File: config.mk
export PLATFORM = asap7
export DESIGN_NAME = dpram_reader
export DESIGN_NICKNAME = d
export VERILOG_FILES = /design/src/rtl/dpram_pkg.sv /design/src/rtl/fifo2.sv /design/src/rtl/dpram_reader.sv
export SDC_FILE = /design/constraint.sdc
export NUM_CORES = 1
export LEC_CHECK = 0
export BUFFER_PORTS_ARGS = -buffer_cell BUFx4_ASAP7_75t_R
export CORE_MARGIN = 1
export CORE_UTILIZATION = 35
export CORNER = TC
export CTS_CLUSTER_DIAMETER = 25
export CTS_CLUSTER_SIZE = 25
export DETAILED_ROUTE_END_ITERATION = 10
export MAX_ROUTING_LAYER = M5
export PLACE_DENSITY = 0.66
export REMOVE_ABC_BUFFERS = 1
export SYNTH_ARGS = -nofsm -noshare
export SYNTH_HDL_FRONTEND = slang
export SYNTH_SLANG_ARGS = --single-unit
File: constraint.sdc
# times in ps, capacitances in fF
create_clock -name clk -period 305 [get_ports clk]
set_clock_uncertainty 20 [all_clocks]
set_input_delay 45.75 -clock clk [delete_from_list [all_inputs] [get_ports clk]]
set_output_delay 45.75 -clock clk [all_outputs]
set_load 1 [all_outputs]
File: src/rtl/dpram_pkg.sv
// Shared definitions for the dual-port RAM read sequencer.
// Holds the FSM state encoding and the read-buffer sizing.
package dpram_pkg;

  typedef enum logic [1:0] {
    ST_IDLE = 2'd0,
    ST_RUN  = 2'd1,
    ST_DONE = 2'd2
  } state_e;

  localparam int unsigned RD_BUF_DEPTH = 2;
  localparam int unsigned RD_CNT_W     = $clog2(RD_BUF_DEPTH + 1);

endpackage

File: src/rtl/fifo2.sv
// Two-entry synchronous FIFO used to absorb RAM read latency and backpressure.
// Ports:
//   clk, rst    clock and synchronous active-high reset (clears storage too)
//   push_i      write wdata_i (accepted when not full, or full with pop_i)
//   wdata_i     write data
//   pop_i       remove head entry (ignored when empty)
//   rdata_o     head entry data
//   count_o     number of stored entries (0..2)
module fifo2
  import dpram_pkg::*;
#(
  parameter int unsigned DW = 16
) (
  input  logic                clk,
  input  logic                rst,
  input  logic                push_i,
  input  logic [DW-1:0]       wdata_i,
  input  logic                pop_i,
  output logic [DW-1:0]       rdata_o,
  output logic [RD_CNT_W-1:0] count_o
);

  logic [DW-1:0]       mem_q [RD_BUF_DEPTH];
  logic                rd_q, rd_d;
  logic                wr_q, wr_d;
  logic [RD_CNT_W-1:0] count_q, count_d;
  logic                do_pop;
  logic                do_push;

  // Push into a full FIFO only succeeds when the head leaves in the same cycle.
  always_comb begin
    do_pop  = pop_i && (count_q != '0);
    do_push = push_i && ((count_q != RD_CNT_W'(RD_BUF_DEPTH)) || do_pop);
    rd_d    = do_pop  ? ~rd_q : rd_q;
    wr_d    = do_push ? ~wr_q : wr_q;
    count_d = count_q;
    if (do_push && !do_pop) begin
      count_d = count_q + RD_CNT_W'(1);
    end else if (!do_push && do_pop) begin
      count_d = count_q - RD_CNT_W'(1);
    end
  end

  always_ff @(posedge clk) begin
    if (rst) begin
      for (int i = 0; i < int'(RD_BUF_DEPTH); i++) begin
        mem_q[i] <= '0;
      end
      rd_q    <= 1'b0;
      wr_q    <= 1'b0;
      count_q <= '0;
    end else begin
      if (do_push) begin
        mem_q[wr_q] <= wdata_i;
      end
      rd_q    <= rd_d;
      wr_q    <= wr_d;
      count_q <= count_d;
    end
  end

  assign rdata_o = mem_q[rd_q];
  assign count_o = count_q;

endmodule

File: src/rtl/dpram_reader.sv
// Read-side sequencer for the single-clock dual-port RAM: on start, streams
// len words from RAM port B beginning at base onto a valid/ready stream.
// Ports:
//   clk, rst    clock (shared with RAM port B), synchronous active-high reset
//   start       command strobe, accepted only when idle
//   base, len   first address and word count, sampled with an accepted start
//   busy, done  not-idle flag and one-cycle completion pulse
//   ram_addr    registered RAM read address
//   ram_dout    RAM read data, valid one cycle after the address
//   m_data, m_valid, m_ready, m_last   output stream
module dpram_reader
  import dpram_pkg::*;
#(
  parameter int unsigned AW = 10,
  parameter int unsigned DW = 16
) (
  input  logic          clk,
  input  logic          rst,
  input  logic          start,
  input  logic [AW-1:0] base,
  input  logic [AW:0]   len,
  output logic          busy,
  output logic          done,
  output logic [AW-1:0] ram_addr,
  input  logic [DW-1:0] ram_dout,
  output logic [DW-1:0] m_data,
  output logic          m_valid,
  input  logic          m_ready,
  output logic          m_last
);

  localparam int unsigned LW    = AW + 1;
  localparam int unsigned OCC_W = RD_CNT_W + 1;

  state_e              state_q, state_d;
  logic [AW-1:0]       addr_q, addr_d;
  logic [LW-1:0]       issue_left_q, issue_left_d;
  logic [LW-1:0]       out_left_q, out_left_d;
  logic                in_flight_q, in_flight_d;

  logic [RD_CNT_W-1:0] buf_count;
  logic [DW-1:0]       buf_rdata;
  logic [OCC_W-1:0]    occ;
  logic                accept;
  logic                issue;
  logic                pop;

  fifo2 #(
    .DW (DW)
  ) u_buf (
    .clk     (clk),
    .rst     (rst),
    .push_i  (in_flight_q),
    .wdata_i (ram_dout),
    .pop_i   (pop),
    .rdata_o (buf_rdata),
    .count_o (buf_count)
  );

  // Stream side: head of the buffer; last flag tracks remaining output words.
  assign m_valid = (buf_count != '0);
  assign m_data  = buf_rdata;
  assign m_last  = m_valid && (out_left_q == LW'(1));
  assign pop     = m_valid && m_ready;
  assign accept  = (state_q == ST_IDLE) && start;

  // Words buffered plus the one in flight, less the one leaving now, must
  // stay below the buffer depth for another read to be safe.
  always_comb begin
    occ   = OCC_W'(buf_count) + OCC_W'(in_flight_q) - OCC_W'(pop);
    issue = (state_q == ST_RUN) && (issue_left_q != '0) &&
            (occ < OCC_W'(RD_BUF_DEPTH));
  end

  // State register.
  always_ff @(posedge clk) begin
    if (rst) begin
      state_q <= ST_IDLE;
    end else begin
      state_q <= state_d;
    end
  end

  // Next-state logic.
  always_comb begin
    state_d = state_q;
    case (state_q)
      ST_IDLE: begin
        if (start) begin
          state_d = (len != '0) ? ST_RUN : ST_DONE;
        end
      end
      ST_RUN: begin
        if (pop && m_last) begin
          state_d = ST_DONE;
        end
      end
      ST_DONE: state_d = ST_IDLE;
      default: state_d = ST_IDLE;
    endcase
  end

  // FSM outputs decoded from the state register.
  always_comb begin
    busy = 1'b0;
    done = 1'b0;
    busy = (state_q != ST_IDLE);
    done = (state_q == ST_DONE);
  end

  // Address, count and in-flight next values.
  always_comb begin
    addr_d       = addr_q;
    issue_left_d = issue_left_q;
    out_left_d   = out_left_q;
    in_flight_d  = issue;
    if (accept) begin
      addr_d       = base;
      issue_left_d = len;
      out_left_d   = len;
    end
    if (issue) begin
      addr_d       = addr_q + AW'(1);
      issue_left_d = issue_left_q - LW'(1);
    end
    if (pop) begin
      out_left_d = out_left_q - LW'(1);
    end
  end

  always_ff @(posedge clk) begin
    if (rst) begin
      addr_q       <= '0;
      issue_left_q <= '0;
      out_left_q   <= '0;
      in_flight_q  <= 1'b0;
    end else begin
      addr_q       <= addr_d;
      issue_left_q <= issue_left_d;
      out_left_q   <= out_left_d;
      in_flight_q  <= in_flight_d;
    end
  end

  assign ram_addr = addr_q;

endmodule
Word level (Yosys, flattened, before mapping)

Memory sizes are Yosys's and may differ from the RTL's. A register that Yosys moved wholly into a read port is not among the register bits.
Index checks and enable logic that the tools add are counted.

$add $sub $neg: 7
Magnitude comparators: 1
Multiplexer cells: 21
Reductions and logical operators: 23
Equal/unequal tests: 6
Bitwise gates (word level): 2

Operators with widths:

| operator                | count |
|---|---|
| $mux W11                | 3 |
| $reduce_bool A11 Y1     | 2 |
| $sub A11 B1 Y11 const B | 2 |
| $mux W10                | 2 |
| $mux W16                | 1 |
| $reduce_or A16 Y1       | 1 |
| $eq A11 B1 Y1 const B   | 1 |
| $add A10 B1 Y10 const B | 1 |
| $logic_and A1 B1 Y1     | 10 |
| $mux W2                 | 5 |
| $reduce_bool A2 Y1      | 5 |
| $mux W1                 | 9 |
| $ne A2 B2 Y1 const B    | 2 |
| $pmux W2 S2             | 1 |
| $add A2 B1 Y3           | 1 |
| $lt A3 B2 Y1 const B    | 1 |
| $sub A3 B1 Y3           | 1 |
| $add A2 B1 Y2 const B   | 1 |
| $eq A2 B1 Y1 const B    | 1 |
| $eq A2 B2 Y1 const B    | 1 |
| $logic_not A1 Y1        | 2 |
| $logic_not A2 Y1        | 1 |
| $ne A2 B1 Y1 const B    | 1 |
| $not A1 Y1              | 2 |
| 3 further kinds         | 3 |

RAM bits: 32
Input bits: 41
Output and inout bits: 30
Register bits after elaboration: 39
Memories: 1
Logic and storage cells: 69

Memory list:

| name        | words | bits a word | read ports | clocked after memory_dff | wr ports | RTL line    | source |
|---|---|---|---|---|---|---|---|
| u_buf.mem_q | 2     | 16          | 1          | 1                        | 2        | fifo2.sv:23 | `logic [DW-1:0] mem_q [RD_BUF_DEPTH];` |

Depth between registers and ports, before layout

Gate-level depths: netlist of the first run.

Depth in word-level cells: 10
Mapped depth: 8
Gate-level depth less buffers: 5

Hierarchy

From an unflattened synthesis of the first run, not the netlist that was laid out.

Cells, all modules: 503
Area, all modules: 62.417 um2

By module, submodules not included:

| module       | instances | seq. area each (um2) | cells an instance | area each (um2) |
|---|---|---|---|---|
| dpram_reader | 1         | 10.206               | 298               | 36.013 |
| fifo2        | 1         | 10.789               | 205               | 26.404 |

Worst setup path after synthesis of the first run

No wires, ideal clock.

Path type: flip-flop to flip-flop
Start point: register issue_left_q[0]
End point: register issue_left_q[6]
Setup slack: 21.9 ps
Arrival: 245.2 ps
Required time: 267.1 ps
Cell stages (with the launch flop): 8
Path buffers: 2
Library setup time: 17.9 ps
Clock period less this slack: 283.1 ps
Cells stage by stage: DFFHQNx1 AND3x1 BUFx2 AND3x1 OR3x1 BUFx3 OA211x2 OA21x2

Word-level cells in the longest chain between the ends: 4

RTL lines:

| item                                                    | RTL line            | source |
|---|---|---|
| from (decl)                                             | dpram_reader.sv:37  | `logic [LW-1:0] issue_left_q, issue_left_d;` |
| from (signal assigned)                                  | dpram_reader.sv:139 | `issue_left_q <= issue_left_d;` |
| branches (longest 4 deep; another with $sub A11 B1 Y11) | -                   |  |

Parallel ways; which one is timed is not known.
A chain may end at the register's enable or synchronous reset.

Worst setup path after layout of the first run

Start point: register u_buf.count_q[0] (netlist: u_buf.count_o[0])
End point: output port m_last

Word-level cells in the longest chain between the ends: 2

RTL lines:

| item                   | RTL line           | source |
|---|---|---|
| from (decl)            | fifo2.sv:26        | `logic [RD_CNT_W-1:0] count_q, count_d;` |
| from (signal assigned) | fifo2.sv:58        | `count_q <= count_d;` |
| $reduce_bool A2 Y1     | dpram_reader.sv:61 | `assign m_valid = (buf_count != '0);` |
| $logic_and A1 B1 Y1    | dpram_reader.sv:63 | `assign m_last = m_valid && (out_left_q == LW'(1));` |
| to (decl)              | dpram_reader.sv:29 | `output logic m_last` |

Every way passes these cells.

==> results.json, run 1 <==
{
  "grt_first_pass_wirelength_mm": 1.97,
  "grt.overflow.total": 0,
  "fp-row-count": 46,
  "areaGrowthSynthToFinish_pct": 23.7,
  "critPathLaunchType": "flop",
  "cp_cell_sequence": "NAND2x2 -> AND5x1 -> AND3x2 -> BUFx6f",
  "ant_nets": 0,
  "dp_cells": 598,
  "finalNetCount": 583,
  "setup_viol_count_final": 1,
  "crit_buf_inv": 1,
  "netlist_instances": 446,
  "grt_pass1_vias": 4212,
  "power_uw": 769,
  "power_frac_comb_pct": 29.6,
  "cts_tree": "built",
  "cts.clk_slew.worst_paths_ps": 24,
  "switchingPower_uw": 226,
  "cts.htree.levels": 3,
  "clockBufferDepth": 2,
  "finalHoldWorstSlack_ps": 5.58,
  "yosysSeqAreaShare_pct": 37.1,
  "grt_util_all_layers_pct": 9.24,
  "cts-buffers-inserted": 9,
  "seqPwrFrac_pct": 42.7,
  "m2_length_um": 507,
  "tightestPinTransition_ps": 117,
  "grt_max_degree": 33,
  "wl_per_cell_um": 1.96,
  "dpl-instance-area_um2": 65.9,
  "yosys_warnings": 1,
  "m3_length_um": 591,
  "nFillCells": 769,
  "violations": "negative setup slack",
  "root_buffer": "BUFx4",
  "rsz0062_at_grt": "yes",
  "initial_core_util_pct": 35.9,
  "peakVddDrop_uv": 2710,
  "drc": 0,
  "die_area_um2": 217,
  "synth_seq_cells": 72,
  "drt_iter0_markers": 136,
  "dr.pass1.iters": 4,
  "top_layer_used": "M5",
  "layout_min_cycle_time_ps": 308,
  "end_kind": "output pin",
  "multi_input_area_um2": 30.8,
  "synthDistinctLibCells": 37,
  "intPower_uw": 543,
  "status": "finished, violations left",
  "netlist_area_um2": 56.6,
  "hold_viol_final": 0,
  "avgSynthCellArea_um2": 0.127,
  "fp.dieW_um": 14.7,
  "leakagePower_nw": 66.8,
  "slew_headroom_pct": 63.5,
  "power-per-cell-area_nw_per_um2": 11000,
  "wirelength_mm": 1.25,
  "vias": 4344,
  "setup_slack_ps": -2.75,
  "power_frac_clock_pct": 27.7,
  "final_cells": 639,
  "crit_path_top_delay_cell": "DFFHQNx2",
  "ios": 71,
  "cp_max_fo": 2,
  "worstSetupPathType": "flop to output pin",
  "clkLatencyLatePin_ps": 64,
  "slew_viol_final": 0,
  "max-cap-violations": 0,
  "avgViaCountPerCell": 6.80,
  "crit_path_max_incr_delay_ps": 71,
  "crit_family": "simple AND/OR/NAND/NOR gates",
  "gp_congestion": 0.583,
  "layout.area.seq_um2": 21.0,
  "drive_above_1_share_pct": 41.0,
  "hold_class": "primary input to flop",
  "crit_arrival_ps": 242,
  "placement.io_buffers": 70,
  "pre_cts_ws_ps": 15.1,
  "fin_util_pct": 44.4,
  "hpwlAfterDp_um": 879,
  "wl_m4_um": 122,
  "timing.setup.tns_ps": -2.75,
  "p_sw_share_pct": 29.4,
  "core_um2": 158,
  "num_antenna_cells": 0,
  "cp_data_required_time_ps": 239,
  "design_area_um2": 70.0,
  "die_y_um": 14.7,
  "timing.fmax_mhz": 3250,
  "cts_num_sinks": 72,
  "fin_crit_sh_pct": 101
}
## state kept, by name, indices dropped and copies added (netlist names), named ones only
name / count
in_flight_q: 1
issue_left_q: 11
out_left_q: 11
ram_addr: 10
state_q: 2
u_buf.count_o: 2
u_buf.mem_q: 32
u_buf.rd_q: 1
u_buf.wr_q: 1
## tightest hold or removal path, stage by stage
cell and delay (ps):
BUFx2 15, BUFx4 24, AO22x1 19
## cell families after synthesis
logic type	synth area share (%)
DFF	37.1
AOI/OAI and AO/OA	34.1
buffers and inverters	8.91
xor gates and xnor gates	2.01
and+or+nand+nor	17.9
## timing repair
item,CTS,global route
hold endpoints to repair,36,0
endpoints found under the setup margin,17,33
resized for setup,6,6
pin swaps,3,1
hold buffers,20,0
cloned,0,1
setup buffers,4,0
## worst paths after layout
path,depth (start not counted),slack (ps),from,to
worst max-delay path,4,-3,u_buf.count_o[0]$_SDFFE_PP0P_,m_last
worst min-delay path,3,6,ram_dout[7],u_buf.mem_q[0][7]$_SDFFCE_PN0P_
worst max register to register,6,7,u_buf.count_o[0]$_SDFFE_PP0P_,issue_left_q[4]$_SDFFE_PP0P_
worst min register to register,2,45,issue_left_q[10]$_SDFFE_PP0P_,issue_left_q[10]$_SDFFE_PP0P_
## layout by cell type, fill, tap and decap left out, types with 3 or more instances in the layout
master and count:
AO22x2 7, AO21x1 26, AND3x1 14, AND4x1 5, AO22x1 20, AO32x1 17
BUFx2 22, BUFx6f 3, BUFx4 78, XNOR2x2 4, AND2x2 15, NOR2x1 25
AO221x1 4, AOI211x1 3, OR3x1 9, INVx1 57, OA211x2 5, BUFx3 22
NAND2x1 27, OAI21x1 22, AOI21x1 12, OR4x1 3, DFFHQNx1 70, OA21x2 47
## metal layers
metal / vias to the layer above / track usage, %
M1: 1757 / -
M2: 2324 / 16.7
M3: 231 / 13.9
M4: 32 / 2.39
M5: 0 / 1.60
M6: 0 / -
M7: - / -
## Yosys cell counts, drive strengths merged
library cell  instances  area, um2
DFFHQN               72       21.0
INV                  57       2.49
OA21                 47       4.80
BUF                  31       2.55
AO21                 28       2.48
NAND2                28       2.51
AO22                 27       3.65
NOR2                 25       2.19
OAI21                22       2.57
AO32                 18       2.10
AND3                 16       1.53
AND2                 15       1.31
AOI21                12       1.40
OR3                   9      0.787
AND4                  6      0.627
OA211                 5      0.583
XNOR2                 5      0.816
AO221                 4      0.583
AOI211                3      0.525
OR4                   3      0.306
AND5                  2      0.233
AOI22                 2      0.292
NAND3                 2      0.321
OR5                   2      0.233
XOR2                  2      0.321
AO33                  1      0.146
OA31                  1      0.219
OR2                   1     0.0875
## power groups by stage
stage / registers (mW) / logic (mW) / clock network [mW]
2_1_floorplan: 0.346 / 0.143 / 0
3_3_place_gp: 0.341 / 0.216 / 0
3_5_place_dp: 0.341 / 0.217 / 0
4_1_cts: 0.328 / 0.225 / 0.215
5_1_grt: 0.330 / 0.238 / 0.224
6_report: 0.328 / 0.227 / 0.213
## final cells by class
| cell class | instances | area share, % |
|---|---|---|
| repair buffers | 115 | 15.8 |
| clock inverters | 3 | 0.354 |
| multi-input cells | 287 | 44.0 |
| inverters | 57 | 3.56 |
| flip-flops and latches | 72 | 30.0 |
| well taps | 92 | 3.83 |
| clock buffers | 13 | 2.44 |
Note: power is estimated with default switching activity, not from simulation.
==> inputs of run 2 (changes only) <==
--- a/config.mk
+++ b/config.mk
@@ -9,9 +9,11 @@
 export CORE_MARGIN = 1
 export CORE_UTILIZATION = 35
 export CORNER = TC
+export CTS_BUF_LIST = BUFx8_ASAP7_75t_R
 export CTS_CLUSTER_DIAMETER = 25
 export CTS_CLUSTER_SIZE = 25
 export DETAILED_ROUTE_END_ITERATION = 10
+export GPL_TIMING_DRIVEN = 0
 export MAX_ROUTING_LAYER = M5
 export PLACE_DENSITY = 0.66
 export REMOVE_ABC_BUFFERS = 1
==> run 2 against run 1 <==
  * The run now ends clean
  * Non-clock buffer count is 26 lower
  * Largest cell class unchanged
  * Count of clock-buffer cells in the layout is 3 lower
  * Critical endpoint is now ram_addr[7]$_SDFFE_PP0P_
  * Clock power is 9% higher
  * Via count is 1.9% lower
  * Sequential share of layout area is 0.86 points higher
  * Setup slack better by 3.7 ps
  * Largest power group unchanged
  * Power is 1.1% higher
  * Hold slack worse by 4.0 ps
  * Global-route usage is 0.11 points lower
  * Core utilization is 1.2 points lower
==> results.json, run 2 (synthesis gave the netlist of run 1 again) <==
{
  "dp_cells": 577,
  "layout_min_cycle_time_ps": 304,
  "hold_viol_final": 0,
  "hpwlAfterDp_um": 844,
  "max-cap-violations": 0,
  "wl_m4_um": 97,
  "final_cells": 612,
  "cts_num_sinks": 72,
  "wirelength_mm": 1.21,
  "grt_max_degree": 41,
  "core_um2": 158,
  "initial_core_util_pct": 35.9,
  "design_area_um2": 68.2,
  "num_antenna_cells": 0,
  "tightestPinTransition_ps": 134,
  "gp_congestion": 0.579,
  "finalNetCount": 556,
  "setup_viol_count_final": 0,
  "cts.clk_slew.worst_paths_ps": 17,
  "fin_crit_sh_pct": 99.7,
  "m3_length_um": 582,
  "peakVddDrop_uv": 3070,
  "fp-row-count": 46,
  "placement.io_buffers": 70,
  "m2_length_um": 508,
  "timing.fmax_mhz": 3290,
  "areaGrowthSynthToFinish_pct": 20.4,
  "leakagePower_nw": 64.1,
  "largest-register": "u_buf.mem_q",
  "wl_per_cell_um": 1.98,
  "cp_data_required_time_ps": 334,
  "largest_register_ffs": 32,
  "cts.htree.levels": 3,
  "drt_iter0_markers": 102,
  "finalHoldWorstSlack_ps": 1.55,
  "vias": 4263,
  "rsz0062_at_grt": "yes",
  "cts_tree": "built",
  "avgViaCountPerCell": 6.97,
  "layout_common_cells": "DFFHQNx1 (69), BUFx4 (69), INVx1 (56)",
  "slew_viol_final": 0,
  "grt_first_pass_wirelength_mm": 1.96,
  "reg2reg_slack_ps": 1,
  "grt.overflow.total": 0,
  "drive_above_1_share_pct": 38.8,
  "power-per-cell-area_nw_per_um2": 11400,
  "slew_headroom_pct": 58.1,
  "ant_nets": 0,
  "power_uw": 777,
  "dr.pass1.iters": 3,
  "root_buffer": "BUFx8",
  "setup_slack_ps": 0.980,
  "grt_pass1_vias": 4023,
  "cp_max_fo": 27,
  "crit_arrival_ps": 333,
  "die_y_um": 14.7,
  "die_area_um2": 217,
  "end_kind": "flop",
  "biggestRegsByFlops": "u_buf.mem_q: 32 flops, issue_left_q: 11 flops, out_left_q: 11 flops",
  "hold_class": "primary input to flop",
  "clockBufferDepth": 2,
  "grt_util_all_layers_pct": 9.13,
  "cts-buffers-inserted": 9,
  "dpl-instance-area_um2": 63.9,
  "fp.dieW_um": 14.7,
  "pre_cts_ws_ps": -111,
  "worstSetupPathType": "flop to flop",
  "clkLatencyLatePin_ps": 53,
  "critPathLaunchType": "flop",
  "drc": 0,
  "status": "finished, final reports clean",
  "ios": 71
}
-- run 2: changes by cell type in the layout (fill, tap and decap cells not counted), sizes merged --
cell / previous run / this run
AND3: 17 / 16
INV: 60 / 63
BUF: 128 / 99
-- run 2: worst max-delay path: stages (launching register included) --
cell and delay (ps):
DFFHQNx2 68, BUFx4f 29, OA21x2 27, AO21x2 34, AND3x4 43, AO33x2 48
AO21x1 22
-- run 2: final timing paths --
kind                                  from                                to  cells past startpoint
min reg2reg  issue_left_q[10]$_SDFFE_PP0P_     issue_left_q[10]$_SDFFE_PP0P_                      2
max reg2reg  u_buf.count_o[0]$_SDFFE_PP0P_          ram_addr[7]$_SDFFE_PP0P_                      6
min                           ram_dout[14]  u_buf.mem_q[0][14]$_SDFFCE_PN0P_                      2
max          u_buf.count_o[0]$_SDFFE_PP0P_          ram_addr[7]$_SDFFE_PP0P_                      6
-- run 2: timing repair --
item,in CTS,in global routing
pin swaps,2,2
hold buffers,4,8
gates resized for setup,11,5
setup buffers,7,0
hold endpoints to repair,4,8
endpoints found under the setup margin,78,34
-- run 2: metrics by stage --
stage,TNS (ps),utilization (%)
6_report,0,43.3
5_1_grt,-12.7,43.3
4_1_cts,0,42.8
3_5_place_dp,-4753,40.6
3_3_place_gp,-4841,40.6
2_1_floorplan,-942,-
-- run 2: area by class of cell --
class / count / area, um2
fill: 773 / 89.4
timing repair buffer: 89 / 8.85
sequential: 72 / 21.1
tap: 92 / 2.68
clock inverter: 6 / 0.525
inverter: 57 / 2.52
clock buffer: 10 / 1.75
multi-input combinational: 286 / 30.8
-- run 2: where the power goes --
part | internal, mW | switching, mW
clock | 0.121 | 0.111
sequential | 0.314 | 0.0231
combinational | 0.112 | 0.0961
-- run 2: metal layers --
layer	part of all wire (%)	up-vias	track usage (%)
M1	-	1702	-
M3	48	207	13.8
M6	0	0	-
M2	42	2322	16.8
M5	2.0	0	1.39
M4	8.0	32	2.13
M7	0	-	-
